Note: the PDK is modified. The flow below ran on IHP SG13G2 with a modified .lib file, in which the cells' delays, pin capacitances and power were randomly rescaled. The results are therefore not those of the original IHP SG13G2. The other PDK files (.lef, .gds, wire RC) are unchanged.

**src/rtl/display_mem_pkg.sv**
```systemverilog
// Shared constants, FSM state type and the y/x -> bank/address map of the banked display memory.
package display_mem_pkg;

  localparam int unsigned NO_BANKS       = 8;
  localparam int unsigned COORDW         = 10;
  localparam int unsigned RAM_ADDR_WIDTH = 12;
  localparam int unsigned DATA_W         = 8;
  localparam int unsigned GROUPS         = 8;
  localparam int unsigned DISPLAY_W      = 512;
  localparam int unsigned MAG_W          = 10;
  localparam int unsigned H              = NO_BANKS * GROUPS * DATA_W;
  localparam int unsigned WORDS          = NO_BANKS * GROUPS;
  localparam int unsigned K_W            = 6;
  localparam int unsigned X_W            = 9;
  localparam int unsigned ROW_W          = COORDW - 3;
  localparam int unsigned THR_W          = MAG_W + 1;

  typedef enum logic [1:0] {
    ST_IDLE  = 2'd0,
    ST_WRITE = 2'd1,
    ST_DONE  = 2'd2
  } state_t;

  typedef struct packed {
    logic [NO_BANKS-1:0]       bank_select;
    logic [RAM_ADDR_WIDTH-1:0] address;
  } bank_addr_t;

  // row_word is y[9:3]: the pixel row within a word (y[2:0]) never affects the location.
  // Rows beyond the last bank select no bank at all.
  function automatic bank_addr_t word_to_bank_addr(input logic [ROW_W-1:0]  row_word,
                                                   input logic [COORDW-1:0] x);
    bank_addr_t r;
    r.bank_select = row_word[ROW_W-1] ? '0 : (NO_BANKS'(1) << row_word[ROW_W-2:3]);
    r.address     = RAM_ADDR_WIDTH'({row_word[2:0], 9'b0}) + RAM_ADDR_WIDTH'(x);
    return r;
  endfunction

endpackage

```
**src/rtl/bank_addr_encode.sv**
```systemverilog
// Combinational word-row/column -> one-hot bank select and in-bank word address.
module bank_addr_encode
  import display_mem_pkg::*;
(
  input  logic [ROW_W-1:0]          i_row_word,
  input  logic [COORDW-1:0]         i_x,
  output logic [NO_BANKS-1:0]       o_bank_select,
  output logic [RAM_ADDR_WIDTH-1:0] o_address
);

  bank_addr_t w_loc;

  // Same mapping function as the display read path.
  always_comb begin
    w_loc         = word_to_bank_addr(i_row_word, i_x);
    o_bank_select = w_loc.bank_select;
    o_address     = w_loc.address;
  end

endmodule

```
**src/rtl/column_bar_writer.sv**
```systemverilog
// Renders one spectrum bin as a bottom-anchored vertical bar, one 8-pixel word per granted write.
module column_bar_writer
  import display_mem_pkg::*;
(
  input  logic                      clk,
  input  logic                      rst,
  input  logic                      s_valid,
  output logic                      s_ready,
  input  logic [COORDW-1:0]         s_x,
  input  logic [MAG_W-1:0]          s_mag,
  input  logic                      s_last,
  input  logic                      wr_grant,
  output logic                      wr_en,
  output logic [NO_BANKS-1:0]       wr_bank_select,
  output logic [RAM_ADDR_WIDTH-1:0] wr_address,
  output logic [DATA_W-1:0]         wr_data,
  output logic                      busy,
  output logic                      frame_done
);

  state_t                    r_state;
  state_t                    w_next_state;
  logic [K_W-1:0]            r_k;
  logic [K_W-1:0]            w_k_next;
  logic [X_W-1:0]            r_x;
  logic [X_W-1:0]            w_x_sel;
  logic [THR_W-1:0]          r_thresh;
  logic [THR_W-1:0]          w_thresh_sel;
  logic [THR_W-1:0]          w_thresh_in;
  logic [MAG_W-1:0]          w_mag_clamped;
  logic                      r_last;
  logic                      w_xfer;
  logic                      w_in_range;
  logic                      w_word_done;
  logic [DATA_W-1:0]         w_data_next;
  logic [NO_BANKS-1:0]       w_bank_sel;
  logic [RAM_ADDR_WIDTH-1:0] w_addr;

  logic                      r_s_ready;
  logic                      r_wr_en;
  logic [NO_BANKS-1:0]       r_wr_bank_select;
  logic [RAM_ADDR_WIDTH-1:0] r_wr_address;
  logic [DATA_W-1:0]         r_wr_data;
  logic                      r_busy;
  logic                      r_frame_done;

  assign s_ready        = r_s_ready;
  assign wr_en          = r_wr_en;
  assign wr_bank_select = r_wr_bank_select;
  assign wr_address     = r_wr_address;
  assign wr_data        = r_wr_data;
  assign busy           = r_busy;
  assign frame_done     = r_frame_done;

  // Handshake qualifiers and clamped threshold row (first lit row = H - mag).
  assign w_xfer        = s_valid & r_s_ready;
  assign w_in_range    = (s_x < COORDW'(DISPLAY_W));
  assign w_mag_clamped = (s_mag > MAG_W'(H)) ? MAG_W'(H) : s_mag;
  assign w_thresh_in   = THR_W'(H) - {1'b0, w_mag_clamped};
  assign w_word_done   = (r_state == ST_WRITE) & r_wr_en & wr_grant;

  // State register.
  always_ff @(posedge clk) begin
    if (rst) r_state <= ST_IDLE;
    else     r_state <= w_next_state;
  end

  // Next state plus the word counter / column operands for the word presented next cycle.
  always_comb begin
    w_next_state = r_state;
    w_k_next     = r_k;
    w_x_sel      = r_x;
    w_thresh_sel = r_thresh;
    case (r_state)
      ST_IDLE: begin
        if (w_xfer && w_in_range) begin
          w_next_state = ST_WRITE;
          w_k_next     = '0;
          w_x_sel      = s_x[X_W-1:0];
          w_thresh_sel = w_thresh_in;
        end
      end
      ST_WRITE: begin
        if (w_word_done) begin
          if (r_k == K_W'(WORDS - 1)) w_next_state = ST_DONE;
          else                        w_k_next     = r_k + K_W'(1);
        end
      end
      ST_DONE:  w_next_state = ST_IDLE;
      default:  w_next_state = ST_IDLE;
    endcase
  end

  // Pixel compare: row y_base+i is lit when it lies at or below the bar top.
  always_comb begin
    w_data_next = '0;
    for (int i = 0; i < int'(DATA_W); i++) begin
      w_data_next[i] = (THR_W'({w_k_next, 3'(i)}) >= w_thresh_sel);
    end
  end

  bank_addr_encode u_bank_addr_encode (
    .i_row_word    ({1'b0, w_k_next}),
    .i_x           ({1'b0, w_x_sel}),
    .o_bank_select (w_bank_sel),
    .o_address     (w_addr)
  );

  // Latched column operands and word counter.
  always_ff @(posedge clk) begin
    if (rst) begin
      r_k      <= '0;
      r_x      <= '0;
      r_thresh <= '0;
      r_last   <= 1'b0;
    end else begin
      r_k      <= w_k_next;
      r_x      <= w_x_sel;
      r_thresh <= w_thresh_sel;
      if (w_xfer) r_last <= s_last;
    end
  end

  // Registered outputs; write port holds its word until granted since operands do not move.
  always_ff @(posedge clk) begin
    if (rst) begin
      r_s_ready        <= 1'b0;
      r_wr_en          <= 1'b0;
      r_wr_bank_select <= '0;
      r_wr_address     <= '0;
      r_wr_data        <= '0;
      r_busy           <= 1'b0;
      r_frame_done     <= 1'b0;
    end else begin
      r_s_ready    <= (w_next_state == ST_IDLE);
      r_wr_en      <= (w_next_state == ST_WRITE);
      r_busy       <= (w_next_state != ST_IDLE);
      r_frame_done <= ((w_next_state == ST_DONE) & r_last) | (w_xfer & ~w_in_range & s_last);
      if (w_next_state == ST_WRITE) begin
        r_wr_bank_select <= w_bank_sel;
        r_wr_address     <= w_addr;
        r_wr_data        <= w_data_next;
      end else begin
        r_wr_bank_select <= '0;
        r_wr_address     <= '0;
        r_wr_data        <= '0;
      end
    end
  end

endmodule
```
**config.mk**
```make
export PLATFORM = ihp-sg13g2
export DESIGN_NAME = column_bar_writer
export DESIGN_NICKNAME = d
export VERILOG_FILES = /design/src/rtl/display_mem_pkg.sv /design/src/rtl/bank_addr_encode.sv /design/src/rtl/column_bar_writer.sv
export SDC_FILE = /design/constraint.sdc
export NUM_CORES = 1
export LEC_CHECK = 0
export BUFFER_PORTS_ARGS = -buffer_cell sg13g2_buf_2
export CAP_MARGIN = 20
export CORE_MARGIN = 22
export CORE_UTILIZATION = 55
export DETAILED_ROUTE_END_ITERATION = 6
export GPL_TIMING_DRIVEN = 0
export LIB_FILES = /design/modified/sg13g2_stdcell_typ_1p20V_25C.lib
export PLACE_DENSITY = 0.8
export SLEW_MARGIN = 20
export SYNTH_ARGS = -nofsm -noshare
export SYNTH_HDL_FRONTEND = slang
export SYNTH_SLANG_ARGS = --single-unit
```
**constraint.sdc**
```tcl
create_clock -name clk -period 6.8 [get_ports clk]
set_clock_uncertainty 0.15 [all_clocks]
set_input_delay 1.36 -clock clk [delete_from_list [all_inputs] [get_ports clk]]
set_output_delay 1.36 -clock clk [all_outputs]
set_load 0.02 [all_outputs]
```
**ihp-sg13g2_excerpts/config.mk**
```make
# Excerpt of ihp-sg13g2/config.mk
# The design's config.mk overrides what is set with ?=.
export DONT_USE_CELLS += \
sg13g2_lgcp_1 \
sg13g2_sighold \
sg13g2_slgcp_1 \
sg13g2_dfrbp_2
export CORE_MARGIN ?= 17.5
export PLACE_DENSITY ?= 0.65
export MIN_ROUTING_LAYER    ?= Metal2
export MAX_ROUTING_LAYER    ?= Metal5
```
**ihp-sg13g2_excerpts/tech.lef**
```lef
# Excerpt of ihp-sg13g2/lef/sg13g2_tech.lef
LAYER Metal2
  TYPE ROUTING ;
  DIRECTION VERTICAL ;
  PITCH 0.48 ;
  WIDTH 0.20 ;
END Metal2
LAYER Metal3
  TYPE ROUTING ;
  DIRECTION HORIZONTAL ;
  PITCH 0.42 ;
  WIDTH 0.20 ;
END Metal3
LAYER Metal4
  TYPE ROUTING ;
  DIRECTION VERTICAL ;
  PITCH 0.48 ;
  WIDTH 0.20 ;
END Metal4
LAYER Metal5
  TYPE ROUTING ;
  DIRECTION HORIZONTAL ;
  PITCH 0.42 ;
  WIDTH 0.20 ;
END Metal5
# Excerpt of ihp-sg13g2/lef/sg13g2_stdcell.lef
SITE CoreSite
  CLASS CORE ;
  SIZE 0.48 BY 3.78 ;
END CoreSite
```
**ihp-sg13g2_excerpts/setRC.tcl**
```tcl
# Excerpt of ihp-sg13g2/setRC.tcl
# kohm/um and pF/um, for estimates until the routed wires are extracted.
set_layer_rc -layer Metal2 -resistance 2.53519E-03 -capacitance 1.69121E-04
set_layer_rc -layer Metal3 -resistance 1.54329E-03 -capacitance 1.82832E-04
set_layer_rc -layer Metal4 -resistance 6.31424E-04 -capacitance 1.66454E-04
set_layer_rc -layer Metal5 -resistance 6.84051E-04 -capacitance 8.57431E-05
set_wire_rc -signal -resistance 2.07259E-03 -capacitance 1.73072E-04
set_wire_rc -clock -resistance 2.48603E-03 -capacitance 1.44812E-04
```
**ihp-sg13g2_excerpts/modified/cells.lib**
```liberty
/* Modified .lib (not the original IHP SG13G2 values) */
/* Excerpt of the modified library that the flow read. It holds, for a selection of cell families,
   the type with the most instances after synthesis (run 1). It also covers part of the worst setup
   path after synthesis (run 1). Some of that path's arcs have their delay table, with only the
   index points near the path's slews and loads. Of an arc's conditions, only those that set its
   delay on the path are kept. The other tables are samples, cut to their first index points.
   Everything else is left out. */
/* /design/modified/sg13g2_stdcell_typ_1p20V_25C.lib (modified) */
library (sg13g2_stdcell_typ_1p20V_25C) {
  delay_model : table_lookup;
  capacitive_load_unit (1,pf);
  leakage_power_unit : "1pW";
  time_unit : "1ns";
  voltage_unit : "1V";
  nom_voltage : 1.2;
  power_lut_template (POWER_7x7ds1) {
    variable_1 : input_transition_time;
    variable_2 : total_output_net_capacitance;
  }
  lu_table_template (TIMING_DELAY_7x7ds1) {
    variable_1 : input_net_transition;
    variable_2 : total_output_net_capacitance;
  }
  power_lut_template (passive_POWER_7x1ds1) {
    variable_1 : input_transition_time;
  }
  cell (sg13g2_a21o_1) {
    area : 12.7008;
    pin (X) {
      direction : "output";
      function : "((A1*A2)+B1)";
      timing () {
        related_pin : "A2";
        timing_sense : positive_unate;
        timing_type : combinational;
        when : "!B1";
        cell_fall (TIMING_DELAY_7x7ds1) {
          index_1 ("0.0186, 0.0966");
          index_2 ("0.001, 0.0234");
          values ( \
            "0.0864756, 0.141928", \
            "0.113351, 0.16937" \
          );
        }
      }
    }
    pin (A1) {
      direction : "input";
      capacitance : 0.00214689;
    }
    pin (A2) {
      direction : "input";
      capacitance : 0.0022178;
    }
    pin (B1) {
      direction : "input";
      capacitance : 0.00207899;
    }
  }
  cell (sg13g2_a21oi_1) {
    area : 9.072;
    cell_leakage_power : 164.847;
    pin (Y) {
      direction : "output";
      function : "!((A1*A2)+B1)";
    }
    pin (A1) {
      direction : "input";
      capacitance : 0.002381;
    }
    pin (A2) {
      direction : "input";
      capacitance : 0.0024091;
    }
    pin (B1) {
      direction : "input";
      capacitance : 0.00227385;
    }
  }
  cell (sg13g2_a221oi_1) {
    area : 14.5152;
    pin (Y) {
      direction : "output";
      function : "!((A1*A2)+(B1*B2)+C1)";
      timing () {
        related_pin : "A2";
        timing_sense : negative_unate;
        timing_type : combinational;
        when : "(A1 * B1 * !B2 * !C1)";
        cell_rise (TIMING_DELAY_7x7ds1) {
          index_1 ("0.0186, 0.0966");
          index_2 ("0.001, 0.0234");
          values ( \
            "0.102014, 0.27372", \
            "0.128044, 0.300831" \
          );
        }
      }
      timing () {
        related_pin : "B2";
        timing_sense : negative_unate;
        timing_type : combinational;
        when : "(A1 * !A2 * B1 * !C1)";
        cell_rise (TIMING_DELAY_7x7ds1) {
          index_1 ("0.0186, 0.0966");
          index_2 ("0.001, 0.0234");
          values ( \
            "0.092309, 0.263934", \
            "0.11719, 0.290327" \
          );
        }
      }
    }
    pin (A1) {
      direction : "input";
      capacitance : 0.00234357;
    }
    pin (A2) {
      direction : "input";
      capacitance : 0.00237195;
    }
    pin (B1) {
      direction : "input";
      capacitance : 0.00231038;
    }
    pin (B2) {
      direction : "input";
      capacitance : 0.00238627;
    }
    pin (C1) {
      direction : "input";
      capacitance : 0.00225616;
    }
  }
  cell (sg13g2_and2_1) {
    area : 9.072;
    cell_leakage_power : 162.38;
    pin (X) {
      direction : "output";
      function : "(A*B)";
      timing () {
        related_pin : "A";
        timing_sense : positive_unate;
        timing_type : combinational;
        cell_rise (TIMING_DELAY_7x7ds1) {
          index_1 ("0.174, 0.3294");
          index_2 ("0.001, 0.0234, 0.039");
          values ( \
            "0.166259, 0.264371, 0.325327", \
            "0.207758, 0.309924, 0.370539" \
          );
        }
      }
      internal_power () {
        related_pin : "B";
        rise_power (POWER_7x7ds1) {
          index_1 ("0.0186, 0.0966, 0.174");
          index_2 ("0.001, 0.0234");
          values ( \
            "0.00770789, 0.00810488", \
            "0.00746471, 0.00782009", \
            "0.00742041, 0.00771665" \
          );
        }
      }
    }
    pin (A) {
      direction : "input";
      capacitance : 0.00165266;
    }
    pin (B) {
      direction : "input";
      capacitance : 0.00164848;
    }
  }
  cell (sg13g2_buf_1) {
    area : 7.2576;
    cell_leakage_power : 226.15;
    pin (X) {
      direction : "output";
      function : "A";
      timing () {
        related_pin : "A";
        timing_sense : positive_unate;
        timing_type : combinational;
        cell_fall (TIMING_DELAY_7x7ds1) {
          index_1 ("0.0186, 0.0966");
          index_2 ("0.001, 0.0234");
          values ( \
            "0.0779935, 0.159679", \
            "0.126512, 0.210361" \
          );
        }
      }
    }
    pin (A) {
      direction : "input";
      capacitance : 0.00151647;
    }
  }
  cell (sg13g2_dfrbpq_1) {
    area : 48.9888;
    cell_leakage_power : 1077.19;
    pin (Q) {
      direction : "output";
      function : "IQ";
      timing () {
        related_pin : "CLK";
        timing_sense : non_unate;
        timing_type : rising_edge;
        cell_rise (TIMING_DELAY_7x7ds1) {
          index_1 ("0.0186, 0.0966");
          index_2 ("0.001, 0.0234, 0.039");
          values ( \
            "0.151623, 0.214909, 0.256926", \
            "0.188067, 0.251911, 0.29404" \
          );
        }
      }
    }
    pin (CLK) {
      direction : "input";
      capacitance : 0.00185569;
      internal_power () {
        rise_power (passive_POWER_7x1ds1) {
          index_1 ("0.0186, 0.0966");
          values ( \
            "0.0106049, 0.0102341" \
          );
        }
      }
    }
    pin (D) {
      direction : "input";
      capacitance : 0.000951145;
    }
    pin (RESET_B) {
      direction : "input";
      capacitance : 0.00340806;
    }
    ff (IQ,IQN) {
      clear : "RESET_B'";
      clocked_on : "CLK";
      next_state : "D";
    }
  }
  cell (sg13g2_inv_1) {
    area : 5.4432;
    cell_leakage_power : 104.585;
    pin (Y) {
      direction : "output";
      function : "!(A)";
      timing () {
        related_pin : "A";
        timing_sense : negative_unate;
        timing_type : combinational;
        cell_rise (TIMING_DELAY_7x7ds1) {
          index_1 ("0.0186, 0.0966, 0.174");
          index_2 ("0.001, 0.0234");
          values ( \
            "0.0296132, 0.122252", \
            "0.0573601, 0.183426", \
            "0.0712214, 0.231883" \
          );
        }
      }
    }
    pin (A) {
      direction : "input";
      capacitance : 0.00223661;
    }
  }
  cell (sg13g2_mux2_1) {
    area : 18.144;
    cell_leakage_power : 386.752;
    pin (X) {
      direction : "output";
      function : "(!S*A0)+(S*A1)";
      timing () {
        related_pin : "A0";
        timing_sense : positive_unate;
        timing_type : combinational;
        cell_rise (TIMING_DELAY_7x7ds1) {
          index_1 ("0.0186, 0.0966");
          index_2 ("0.001, 0.0234");
          values ( \
            "0.0863164, 0.163473", \
            "0.125117, 0.202637" \
          );
        }
      }
    }
    pin (A0) {
      direction : "input";
      capacitance : 0.00183516;
    }
    pin (A1) {
      direction : "input";
      capacitance : 0.00190384;
    }
    pin (S) {
      direction : "input";
      capacitance : 0.0033332;
    }
  }
  cell (sg13g2_nand2_1) {
    area : 7.2576;
    cell_leakage_power : 103.182;
    pin (Y) {
      direction : "output";
      function : "!(A*B)";
    }
    pin (A) {
      direction : "input";
      capacitance : 0.00268391;
    }
    pin (B) {
      direction : "input";
      capacitance : 0.00276965;
    }
  }
  cell (sg13g2_nand3b_1) {
    area : 12.7008;
    pin (Y) {
      direction : "output";
      function : "!(!A_N*B*C)";
      timing () {
        related_pin : "A_N";
        timing_sense : positive_unate;
        timing_type : combinational;
        cell_fall (TIMING_DELAY_7x7ds1) {
          index_1 ("0.0186, 0.0966");
          index_2 ("0.001, 0.0234");
          values ( \
            "0.0883318, 0.248306", \
            "0.124942, 0.284939" \
          );
        }
      }
    }
    pin (A_N) {
      direction : "input";
      capacitance : 0.00206698;
    }
    pin (B) {
      direction : "input";
      capacitance : 0.00276497;
    }
    pin (C) {
      direction : "input";
      capacitance : 0.00278055;
    }
  }
  cell (sg13g2_nor2_1) {
    area : 7.2576;
    cell_leakage_power : 174.139;
    pin (Y) {
      direction : "output";
      function : "!(A+B)";
      timing () {
        related_pin : "A";
        timing_sense : negative_unate;
        timing_type : combinational;
        cell_rise (TIMING_DELAY_7x7ds1) {
          index_1 ("0.0186, 0.0966, 0.174");
          index_2 ("0.001, 0.0234, 0.039");
          values ( \
            "0.0515959, 0.212688, 0.323116", \
            "0.080701, 0.250969, 0.361769", \
            "0.0965156, 0.284371, 0.396584" \
          );
        }
      }
    }
    pin (A) {
      direction : "input";
      capacitance : 0.00285824;
    }
    pin (B) {
      direction : "input";
      capacitance : 0.00274392;
    }
  }
  cell (sg13g2_o21ai_1) {
    area : 9.072;
    cell_leakage_power : 153.234;
    pin (Y) {
      direction : "output";
      function : "!((A1+A2)*B1)";
      timing () {
        related_pin : "A1";
        timing_sense : negative_unate;
        timing_type : combinational;
        cell_rise (TIMING_DELAY_7x7ds1) {
          index_1 ("0.0186, 0.0966");
          index_2 ("0.001, 0.0234");
          values ( \
            "0.0828835, 0.277297", \
            "0.118232, 0.31748" \
          );
        }
      }
      internal_power () {
        related_pin : "B1";
        rise_power (POWER_7x7ds1) {
          index_1 ("0.0186, 0.0966");
          index_2 ("0.001, 0.0234");
          values ( \
            "0.00246838, 0.00321691", \
            "0.00224484, 0.0028729" \
          );
        }
      }
    }
    pin (A1) {
      direction : "input";
      capacitance : 0.00232637;
    }
    pin (A2) {
      direction : "input";
      capacitance : 0.00230501;
    }
    pin (B1) {
      direction : "input";
      capacitance : 0.00221464;
    }
  }
  cell (sg13g2_or2_1) {
    area : 9.072;
    cell_leakage_power : 225.194;
    pin (X) {
      direction : "output";
      function : "(A+B)";
      timing () {
        related_pin : "A";
        timing_sense : positive_unate;
        timing_type : combinational;
        cell_fall (TIMING_DELAY_7x7ds1) {
          index_1 ("0.0966, 0.174");
          index_2 ("0.001, 0.0234, 0.039");
          values ( \
            "0.153831, 0.236323, 0.281759", \
            "0.17967, 0.264282, 0.310067" \
          );
        }
      }
    }
    pin (A) {
      direction : "input";
      capacitance : 0.00180219;
    }
    pin (B) {
      direction : "input";
      capacitance : 0.0016769;
    }
  }
  cell (sg13g2_tiehi) {
    area : 7.2576;
    cell_leakage_power : 96.9704;
    pin (L_HI) {
      direction : "output";
      function : "1";
    }
  }
  cell (sg13g2_xnor2_1) {
    area : 14.5152;
    cell_leakage_power : 453.807;
    pin (Y) {
      direction : "output";
      function : "!(A^B)";
      timing () {
        related_pin : "A";
        timing_sense : non_unate;
        timing_type : combinational;
        cell_rise (TIMING_DELAY_7x7ds1) {
          index_1 ("0.0186, 0.0966");
          index_2 ("0.001, 0.0234, 0.039");
          values ( \
            "0.0625555, 0.214377, 0.317799", \
            "0.0942285, 0.25137, 0.355211" \
          );
        }
      }
    }
    pin (A) {
      direction : "input";
      capacitance : 0.0053407;
    }
    pin (B) {
      direction : "input";
      capacitance : 0.00483389;
    }
  }
}
```
Results with the modified .lib:
== Use of the excerpt's cells after synthesis (run 1) ==
{| class="wikitable"
|+ Cells by type
! cell type !! count !! area (um^2)
|-
| dfrbpq_1 || 60 || 2,939.3
|-
| nor2_1 || 23 || 166.9
|-
| and2_1 || 19 || 172.4
|-
| o21ai_1 || 19 || 172.4
|-
| a21oi_1 || 18 || 163.3
|-
| nand2_1 || 17 || 123.4
|-
| buf_1 || 13 || 94.3
|-
| mux2_1 || 9 || 163.3
|-
| or2_1 || 9 || 81.6
|-
| a21o_1 || 8 || 101.6
|-
| inv_1 || 7 || 38.1
|-
| a221oi_1 || 6 || 87.1
|-
| xnor2_1 || 3 || 43.5
|-
| nand3b_1 || 2 || 25.4
|-
| tiehi || 1 || 7.3
|-
| types not in the excerpt (19) || 85 || 923.3
|-
| all cells || 299 || 5,303.3
|}

== Cell delays on the worst setup path before layout (run 1) ==
Ideal clock, no wire load.

* Path type: input to register
* Input arrival: 1.3600 ns

{| class="wikitable"
|+ Arcs
! cell type !! timing arc !! edges !! input transition (ns) !! fanout !! load capacitance (pF) !! arc delay (ns) !! output arrival (ns)
|-
| nand3b_1 || A_N to Y || fall to fall || 0.0000 || 1 || 0.0015 || 0.0832 || 1.4432
|-
| buf_1 || A to X || fall to fall || 0.0621 || 9 || 0.0211 || 0.1793 || 1.6224
|-
| or2_1 || A to X || fall to fall || 0.1086 || 1 || 0.0024 || 0.1629 || 1.7853
|-
| buf_4 || A to X || fall to fall || 0.0344 || 9 || 0.0192 || 0.1224 || 1.9077
|-
| or4_1 || B to X || fall to fall || 0.0446 || 4 || 0.0099 || 0.2832 || 2.1909
|-
| a21o_1 || A2 to X || fall to fall || 0.0808 || 2 || 0.0047 || 0.1172 || 2.3082
|-
| a221oi_1 || A2 to Y || fall to rise || 0.0287 || 6 || 0.0127 || 0.1952 || 2.5034
|-
| and2_1 || A to X || rise to rise || 0.1955 || 1 || 0.0049 || 0.1891 || 2.6924
|-
| a21oi_2 || A2 to Y || rise to fall || 0.0551 || 4 || 0.0094 || 0.0623 || 2.7547
|-
| a221oi_1 || B2 to Y || fall to rise || 0.0490 || 1 || 0.0009 || 0.1016 || 2.8563
|}

* Arrival time: 2.8563 ns
* Required time: 6.5214 ns
* Slack: 3.6651 ns

Results with the modified .lib:
==> reports/qor.yml, run 1 <==
status: "finished with violations"
violations: "max-fanout violations"
hp-start: "r_last"
clock_latency_ns: 0.44
place_hpwl_mm: 8.03
syn2layout_area_growth_pct: 26.5
cp_slowest_stage_delay_ns: 0.27
r2r_end: "wr_data[5]"
synth.avg_cell_area_um2: 17.7
gp_congestion: 0.508
drv_fanout: 1
grt_max_degree: 17
grt_pass1_vias: 2469
critPathTopFamily: "buffers and inverters"
min_period_over_period_pct: 53.7
crit_slowest_cell: "buf_1"
drc_errors: 0
clk_pin_slew_worst_paths_ns: 0.04
rr_startpoint: "s_ready"
die_h_um: 142
dp_slack_ns: 2.74
synth_compound_area_share_pct: 11.4
clock-root-buffer: "buf_4"
cp_common_cell: "buf_1"
synth_xor_area_share_pct: 1.64
die_x_um: 142
syn_area_um2: 5300
fin_crit_ns: 3.65
rr_worst_depth: 13
setup_viol: 0
io_pins: 57
ctsResizeCount: 0
drive_gt1_share_pct: 19.0
taps: 0
startpoint_type: "primary input"
max-slew-margin-rel_pct: 85.9
num_antenna_cells: 0
ys_types: 34
drv_slew: 0
worstPathArrival_ns: 3.82
synth_seq_area_share_pct: 55.4
hold_viol: 0
clock-sinks: 60
synth_simple_gate_area_share_pct: 24.5
drtIter0Drc: 163
dieArea_um2: 20200
grt_pass1_wl_mm: 15.6
crit_path_end_kind: "flip-flop"
p_leak_nw: 350
max_cap_viol_count: 0
dr.pass1.iters: 4
yosys_warnings: 1
worst_slack_ns: 3.15
holdPathStages: 2
htreeDepth: 4
cts_setup_buffers: 0
final_cell_mix: "buf_2 (60), dfrbpq_1 (60), tiehi (60)"
worstPathCellList: "buf_2 -> nand3b_1 -> buf_1 -> buf_1 -> or2_1 -> buf_4 -> buf_1 -> buf_2 -> buf_1 -> a22oi_1 -> xor2_1 -> and3_1 -> a221oi_1 -> o21ai_1"
crit_cells: 14
numCtsBuffers: 17
vias: 2432
critPathRequiredTime_ns: 6.97
cts_tree: "built"
worst_pin_slew_ns: 0.354
num-nets-final: 464
core_um2: 9250
path_class: "in -> reg"
ir_drop_mv: 1.33
grt_overflow: 0
wirelength_mm: 10.1
wl_per_cell_um: 23.0
rsz0062_at_grt: "false"
ys_ff_latch: 60
io_buffers: 54
min_path_type: "reg -> reg"
postSynthCellCount: 299
via_per_inst: 5.51
hold_path_end: "r_last"
worst-r2r-setup-slack_ns: 3.97
placedCellCount: 420
hold_buffers: 0
fin_tns_setup_ns: 0
clockBufferDepth: 2
antenna_left: 0
num_rows: 25
fillers: 431
instances_no_fill: 441
fmax_ghz: 0.274
path_max_fanout: 8
antenna_found_initial: 0
synth_comb_area_leader: "simple AND/OR/NAND/NOR gates"
initial_core_util_pct: 57.3
grt_use_total_pct: 7.20
path_buf_inv: 7
p_per_area_nw_per_um2: 124
synthMuxAreaShare_pct: 3.08
[logic make-up (layout without fill, tap and decap cells)]
group                     count (synthesis)  count (layout)
DFF                                      60              60
other                                     1              60
xor gates and xnor gates                  6               6
muxes                                     9               9
and+or+nand+nor                         140             140
AOI/OAI and AO/OA                        58              58
buffers and inverters                    25             108
[how the worst max path moves through the flow]
stage,startpoint,to
final,s_valid,wr_data[5]
after floorplan,s_x[9],wr_data[2]
after global placement,s_x[9],wr_data[2]
after global routing,s_valid,wr_data[0]
after CTS,s_valid,wr_data[5]
after detailed placement,s_valid,wr_data[5]
[routing by layer]
metal | up-vias | routed length [µm] | GRT usage, %
Metal1 | 1306 | - | -
Metal2 | 1060 | 5580 | 19.6
Metal3 | 66 | 4240 | 10.2
Metal5 | - | 0 | 0
Metal4 | 0 | 327 | 0.117
[registers in the layout, indices dropped and copies added (netlist names)]
register and cells:
r_x 9, r_k 6, wr_data 8, busy 1, wr_bank_select 8, r_thresh 11
r_state 1, r_last 1, frame_done 1, s_ready 1, wr_en 1, wr_address 12
[cell usage after synthesis]
master / n / share of area (%)
or2_1: 9 / 1.5
nor4_2: 1 / 0.41
xor2_1: 3 / 0.82
a21o_1: 8 / 1.9
a21oi_1: 18 / 3.1
nand4_1: 3 / 0.62
o21ai_1: 19 / 3.3
nor3_2: 1 / 0.31
nand2_1: 17 / 2.3
buf_4: 2 / 0.55
nand2b_2: 1 / 0.27
a221oi_1: 6 / 1.6
and4_1: 1 / 0.27
nor4_1: 4 / 0.82
nor2b_1: 20 / 3.4
mux2_1: 9 / 3.1
or4_1: 6 / 1.6
and3_1: 4 / 0.96
or3_1: 1 / 0.24
inv_1: 7 / 0.72
tiehi: 1 / 0.14
nor3_1: 10 / 1.7
nor2_1: 23 / 3.1
xnor2_1: 3 / 0.82
nand2b_1: 8 / 1.4
buf_1: 13 / 1.8
and2_1: 19 / 3.3
buf_8: 1 / 0.44
dfrbpq_1: 60 / 55
a21oi_2: 1 / 0.27
buf_2: 2 / 0.34
nand3_1: 10 / 1.7
nand3b_1: 2 / 0.48
a22oi_1: 6 / 1.2
[metrics by stage]
step           util, %  power (W)  hold slack (ns)  instance area, µm²
2_1_floorplan        -   0.000504            0.109                5730
3_3_place_gp      67.2   0.000520            0.120                6220
3_5_place_dp      67.9   0.000523            0.129                6280
4_1_cts           72.5   0.000832            0.141                6710
5_1_grt           72.5   0.000853            0.167                6710
6_report          72.5   0.000829            0.142                6710
[layout make-up]
cell class | instances | area (µm²) | share of cell area (%)
Clock buffer | 21 | 428 | 6.38
Tie cell | 60 | 435 | 6.49
Multi-Input combinational cell | 213 | 2150 | 32.1
Buffer | 18 | 165 | 2.46
Sequential cell | 60 | 2940 | 43.8
Inverter | 7 | 38.1 | 0.568
Timing Repair Buffer | 62 | 548 | 8.17
[power breakdown]
| part | internal, W | total (W) | switching, W |
|---|---|---|---|
| Sequential | 0.000467 | 0.000468 | 0.00000169 |
| Clock | 0.000236 | 0.000311 | 0.0000750 |
| Combinational | 0.0000231 | 0.0000497 | 0.0000265 |
[worst min-delay path: stages (launching register included)]
cell and delay, ns:
dfrbpq_1 0.18, nand2_1 0.04, a21oi_1 0.05
No activity file was read; power rests on OpenSTA's default activity.
==> run 2: changes to the inputs <==
CORE_UTILIZATION = 50   (was 55)
PLACE_DENSITY = 0.76   (was 0.8)
clock period = 3 ns   (was 6.8 ns; I/O delays follow)
Results with the modified .lib:
==> run 2 against run 1 <==
The run still ends with max-fanout violations unresolved. Total power increased by 130%. Critical path type unchanged. Routed wire length fell by 0.62%. Core utilization shrank 8.5 points. Die area increased by 6.9%. Global-route usage shrank 0.55 points. Sequential power grew 130%. Via count fell by 1.1%. Sequential share of layout area is the same. Highest routed layer unchanged. Final area did not move.
==> reports/qor.yml, run 2 (synthesized netlist as in run 1, its figures left out) <==
grt_pass1_vias: 2360  # -4.4%
status: "finished with violations"
violations: "max-fanout violations"
min_path_type: "reg -> reg"
grt_use_total_pct: 6.65  # -0.55 points
num-nets-final: 464  # unchanged
largest_reg_flops: 12  # unchanged
crit_path_end_kind: "flip-flop"
p_leak_nw: 471  # +35%
worstPathArrival_ns: 2.96  # -0.86 ns
rsz0062_at_grt: "false"
die_h_um: 147  # +3.4%
gp_congestion: 0.535  # +5.2%
worst_slack_ns: 0.206  # -2.94 ns
p_total_w: 0.00188  # +130%
rr_worst_depth: 13  # unchanged
fmax_ghz: 0.358
dp_slack_ns: -0.231  # -2.98 ns
fillers: 540  # +25%
p_per_area_nw_per_um2: 280  # +130%
worst-r2r-setup-slack_ns: 0.26  # -3.71 ns
grt_overflow: 0  # unchanged
cts_tree: "built"
drv_fanout: 1  # unchanged
cp-endpoint: "wr_data[6]"
clock_latency_ns: 0.44  # about the same
numCtsBuffers: 17  # unchanged
drc_errors: 0  # unchanged
setup_viol: 0  # unchanged
wl_metal4_um: 270  # -17%
hold_viol: 0  # unchanged
wl_per_cell_um: 22.9  # -0.62%
drv_slew: 0  # unchanged
dr.pass1.iters: 4  # unchanged
cp-startpoint: "s_valid"
fin_crit_ns: 2.79
grt_max_degree: 17  # unchanged
taps: 0  # unchanged
drtIter0Drc: 115  # -29%
antenna_found_initial: 0  # unchanged
core_um2: 10500  # +13%
startpoint_type: "primary input"
num_rows: 27  # +8.0%
clock-sinks: 60  # unchanged
max-slew-margin-rel_pct: 86.4  # +0.50 points
regArea_um2: 2940  # unchanged
highest_layer: "Metal4"
hold_buffers: 0  # unchanged
clockBufferDepth: 2  # unchanged
worst_pin_slew_ns: 0.341  # -0.0125 ns
multiInputGateArea_um2: 2150  # unchanged
placedCellCount: 420  # unchanged
wirelength_mm: 10.1  # -0.62%
io_buffers: 54  # unchanged
wl_metal2_mm: 5.43  # -2.8%
antenna_left: 0  # unchanged
max_cap_viol_count: 0  # unchanged
die_x_um: 147  # +3.4%
critPathRequiredTime_ns: 3.17  # -3.80 ns
instances_no_fill: 441  # unchanged
min_period_over_period_pct: 93.1
clock-root-buffer: "buf_4"
via_per_inst: 5.45  # -1.1%
dieArea_um2: 21600  # +6.9%
htreeDepth: 4  # unchanged
path_max_fanout: 8  # unchanged
grt_pass1_wl_mm: 15.4  # -0.78%
routed-wl-metal3_mm: 4.39  # +3.5%
r2r_end: "wr_data[6]"
clk_pin_slew_worst_paths_ns: 0.04  # about the same
initial_core_util_pct: 50.6  # -6.7 points
vias: 2405  # -1.1%
ir_drop_mv: 3.43  # +160%
ctsResizeCount: 0  # unchanged
place_hpwl_mm: 8.04  # +0.11%
cts_setup_buffers: 0  # unchanged
num_antenna_cells: 0  # unchanged
drive_gt1_share_pct: 19.0  # unchanged
path_class: "in -> reg"
final_cell_mix: "buf_2 (60), dfrbpq_1 (60), tiehi (60)"
io_pins: 57  # unchanged
syn2layout_area_growth_pct: 26.5  # unchanged
rr_startpoint: "s_ready"
[run 2: cell counts in the layout (fill, tap and decap cells not counted)]
No cell type changed its count.
[run 2: worst max-delay path: stages]
cell      delay, ns
buf_2          0.11
nand3b_1       0.06
buf_1          0.14
buf_1          0.25
or2_1          0.17
buf_4          0.13
buf_1          0.22
buf_2          0.21
buf_1          0.26
a22oi_1        0.18
xor2_1         0.16
and3_1         0.17
a221oi_1       0.19
o21ai_1        0.11
[run 2: metal layers]
| layer | up-vias | GRT usage [%] |
|---|---|---|
| Metal5 | - | 0 |
| Metal4 | 0 | 0 |
| Metal3 | 52 | 10.4 |
| Metal2 | 1046 | 17.0 |
| Metal1 | 1307 | - |
[run 2: metrics by stage]
stage | cell area, µm² | utilization, % | TNS (ns) | hold slack, ns
after floorplan | 5730 | - | 0 | 0.109
after global placement | 6220 | 59.3 | 0 | 0.121
after detailed placement | 6280 | 59.9 | -1.46 | 0.126
after CTS | 6710 | 64.0 | 0 | 0.138
after global routing | 6710 | 64.0 | 0 | 0.153
final | 6710 | 64.0 | 0 | 0.136
[run 2: power breakdown]
group | switching, W | internal [W] | total, W
Clock | 0.000167 | 0.000535 | 0.000702
Combinational | 0.0000596 | 0.0000524 | 0.000112
Sequential | 0.00000344 | 0.00106 | 0.00106
[run 2: final cells by class]
type                       instances  area share (%)
inverter                           7           0.568
clock buffer                      21            6.38
buffer                            18            2.46
multi-input combinational        213            32.1
sequential                        60            43.8
tie                               60            6.49
timing repair buffer              62            8.17
[run 2: worst min-delay path by stage]
stage / slack [ns] / start / endpoint / cells past startpoint
floorplan: 0.11 / r_last / frame_done / 2
global placement: 0.12 / r_last / frame_done / 2
detailed placement: 0.13 / r_last / frame_done / 2
CTS: 0.14 / r_last / frame_done / 2
global route: 0.15 / r_last / frame_done / 2
finish: 0.14 / r_last / frame_done / 2
==> run 3: changes to the inputs <==
ABC_AREA = 1   (was default)
PLACE_DENSITY = 0.77   (was 0.76)
Results with the modified .lib:
==> run 3 against run 2 <==
The flow still finishes with violations (max-fanout violations). Fmax increased by 10%. Core utilization increased by 2.2 points. Flip-flop and latch count did not move. Critical endpoint is now wr_data[2]. Clock power increased by 0.6%.
==> reports/qor.yml, run 3 <==
critPathRequiredTime_ns: 3.18  # about the same
place_hpwl_mm: 7.12  # -11%
antenna_found_initial: 0  # unchanged
routed-wl-metal3_mm: 3.54  # -19%
yosysTopAreaCell: "dfrbpq_1"
path_max_fanout: 8  # unchanged
taps: 0  # unchanged
grt_use_total_pct: 6.09  # -0.55 points
final_cell_mix: "dfrbpq_1 (60), tiehi (60), buf_2 (60)"
antenna_left: 0  # unchanged
drv_slew: 0  # unchanged
p_total_w: 0.00189  # +0.78%
worst_pin_slew_ns: 0.271  # -0.0705 ns
path_class: "in -> reg"
worstPathCellList: "buf_2 -> nand2_1 -> nor3_2 -> nand2_2 -> buf_1 -> buf_4 -> buf_1 -> a22oi_1 -> nor2_1 -> nor2_1 -> nand3_1 -> nor2_2 -> nand3_1 -> a21oi_2 -> o21ai_1 -> inv_1"
clock-sinks: 60  # unchanged
crit_cells: 16  # +2
io_pins: 57  # unchanged
drtIter0Drc: 60  # -48%
synth.avg_cell_area_um2: 16.4  # -7.7%
violations: "max-fanout violations"
path_buf_inv: 5  # -2
grt_overflow: 0  # unchanged
setup_viol: 0  # unchanged
die_h_um: 145  # -1.2%
clk_pin_slew_worst_paths_ns: 0.04  # about the same
metal2_usage_pct: 16.2  # -0.77 points
grtUsagemetal3_pct: 9.08  # -1.3 points
min_period_over_period_pct: 84.5  # -8.6 points
crit_path_end_kind: "flip-flop"
numCtsBuffers: 17  # unchanged
clockBufferDepth: 2  # unchanged
worstPathArrival_ns: 2.72  # -0.24 ns
hold_viol: 0  # unchanged
via_per_inst: 4.82  # -12%
synth-main-ff-cell: "dfrbpq_1"
io_buffers: 56  # +3.7%
die_x_um: 145  # -1.2%
metal4_usage_pct: 0  # unchanged
fmax_ghz: 0.394  # +10%
max-slew-margin-rel_pct: 89.2  # +2.8 points
ctsResizeCount: 0  # unchanged
num_antenna_cells: 0  # unchanged
num_rows: 26  # -3.7%
syn2layout_area_growth_pct: 27.9
p_leak_nw: 430  # -8.7%
dr.pass1.iters: 4  # unchanged
p_per_area_nw_per_um2: 288  # +3.2%
fin_crit_ns: 2.54  # -0.259 ns
critPathTopFamily: "simple AND/OR/NAND/NOR gates"
initial_core_util_pct: 51.7  # +1.1 points
grt_pass1_wl_mm: 14.1  # -8.7%
worst-r2r-setup-slack_ns: 0.51  # +0.25 ns
cp-endpoint: "wr_data[2]"
num-nets-final: 481  # +3.7%
busiest_layer: "Metal2"
rr_startpoint: "s_ready"
wl_metal2_mm: 5.28  # -2.8%
startpoint_type: "primary input"
fin_tns_setup_ns: 0  # unchanged
cts_setup_buffers: 0  # unchanged
syn_area_um2: 5120  # -3.4%
synthTopCellsByCount: "dfrbpq_1 (60), nor2_1 (45), nand2_1 (43), inv_1 (35), nor2b_1 (27)"
yosysMostFrequentCell: "dfrbpq_1"
ys_types: 25  # -26%
core_um2: 9910  # -5.5%
r2r_end: "wr_data[2]"
wirelength_mm: 8.93  # -12%
largest_reg_flops: 12  # unchanged
min_path_type: "reg -> reg"
rr_worst_depth: 15  # +2
status: "finished with violations"
dieArea_um2: 21100  # -2.4%
wl_per_cell_um: 19.5  # -15%
synth_top_area_share_pct: 57.4  # +2.0 points
drive_gt1_share_pct: 22.7  # +3.7 points
yosys_warnings: 1  # unchanged
rsz0062_at_grt: "false"
htreeDepth: 4  # unchanged
postSynthCellCount: 313  # +4.7%
max_cap_viol_count: 0  # unchanged
synth_seq_area_share_pct: 57.4  # +2.0 points
vias: 2208  # -8.2%
cp-startpoint: "s_valid"
wl_metal4_um: 105  # -61%
ys_ff_latch: 60  # unchanged
drv_fanout: 1  # unchanged
hold_buffers: 0  # unchanged
drc_errors: 0  # unchanged
gp_congestion: 0.526  # -1.7%
synth_area_leaders: "dfrbpq_1 (57%), nor2_1 (6.4%), nand2_1 (6.1%), nor2b_1 (4.8%), a21oi_1 (4.1%)"
postLayoutCoreUtil_pct: 66.1  # +2.2 points
cp_slowest_stage_delay_ns: 0.23  # -0.03 ns
crit_slowest_cell: "buf_1"
clock_latency_ns: 0.45  # about the same
grt_pass1_vias: 2216  # -6.1%
ir_drop_mv: 4.91  # +43%
clock-root-buffer: "buf_4"
cts_tree: "built"
grt_max_degree: 17  # unchanged
## run 3: area by class of cell
cell class	instances	area [µm²]
Inverter	40	234
Buffer	6	50.8
Fill cell	498	3350
Timing Repair Buffer	65	573
Tie cell	60	435
Multi-Input combinational cell	206	1890
Sequential cell	60	2940
Clock buffer	21	428
## run 3: metrics by stage
step	cells	hold WS (ns)	setup slack [ns]	instance area, µm²
2_1_floorplan	372	0.113	0.817	5550
3_3_place_gp	428	0.127	0.412	6060
3_5_place_dp	437	0.137	0.0505	6120
4_1_cts	458	0.149	0.509	6550
5_1_grt	458	0.161	0.322	6550
6_report	458	0.144	0.465	6550
## run 3: cells by family after synthesis
family / Yosys count / share of synthesized area (%)
buf+inv: 46 / 5.56
mux: 9 / 3.19
xor+xnor: 1 / 0.283
simple gates: 154 / 25.1
compound gates: 42 / 8.36
other cells: 1 / 0.142
flops: 60 / 57.4
## run 3: where the power goes
group / switching (W) / total (W) / internal, W
clock network: 0.000171 / 0.000706 / 0.000535
logic: 0.0000669 / 0.000122 / 0.0000546
registers: 0.00000320 / 0.00106 / 0.00106
## run 3: worst min-delay path by stage
| stage | endpoint | cells after the start | from |
|---|---|---|---|
| 2_1_floorplan | r_thresh[10] | 2 | r_thresh[10] |
| 3_3_place_gp | frame_done | 2 | r_last |
| 5_1_grt | frame_done | 2 | r_last |
| 4_1_cts | frame_done | 2 | r_last |
| 3_5_place_dp | frame_done | 2 | r_last |
| 6_report | frame_done | 2 | r_last |
## run 3: layer usage
metal,vias up,part of all wire (%)
Metal1,1270,-
Metal5,-,0
Metal4,0,1.2
Metal2,908,59
Metal3,30,40
## run 3: worst register-to-register path, stage by stage, from the launching register on
cell	delay [ns]
dfrbpq_1	0.18
nand2_1	0.11
nor3_2	0.14
nand2_2	0.11
buf_1	0.23
buf_4	0.19
buf_1	0.21
a22oi_1	0.18
nor2_1	0.08
nor2_1	0.13
nand3_1	0.16
nor2_2	0.12
nand3_1	0.16
a21oi_2	0.10
o21ai_1	0.07
inv_1	0.06
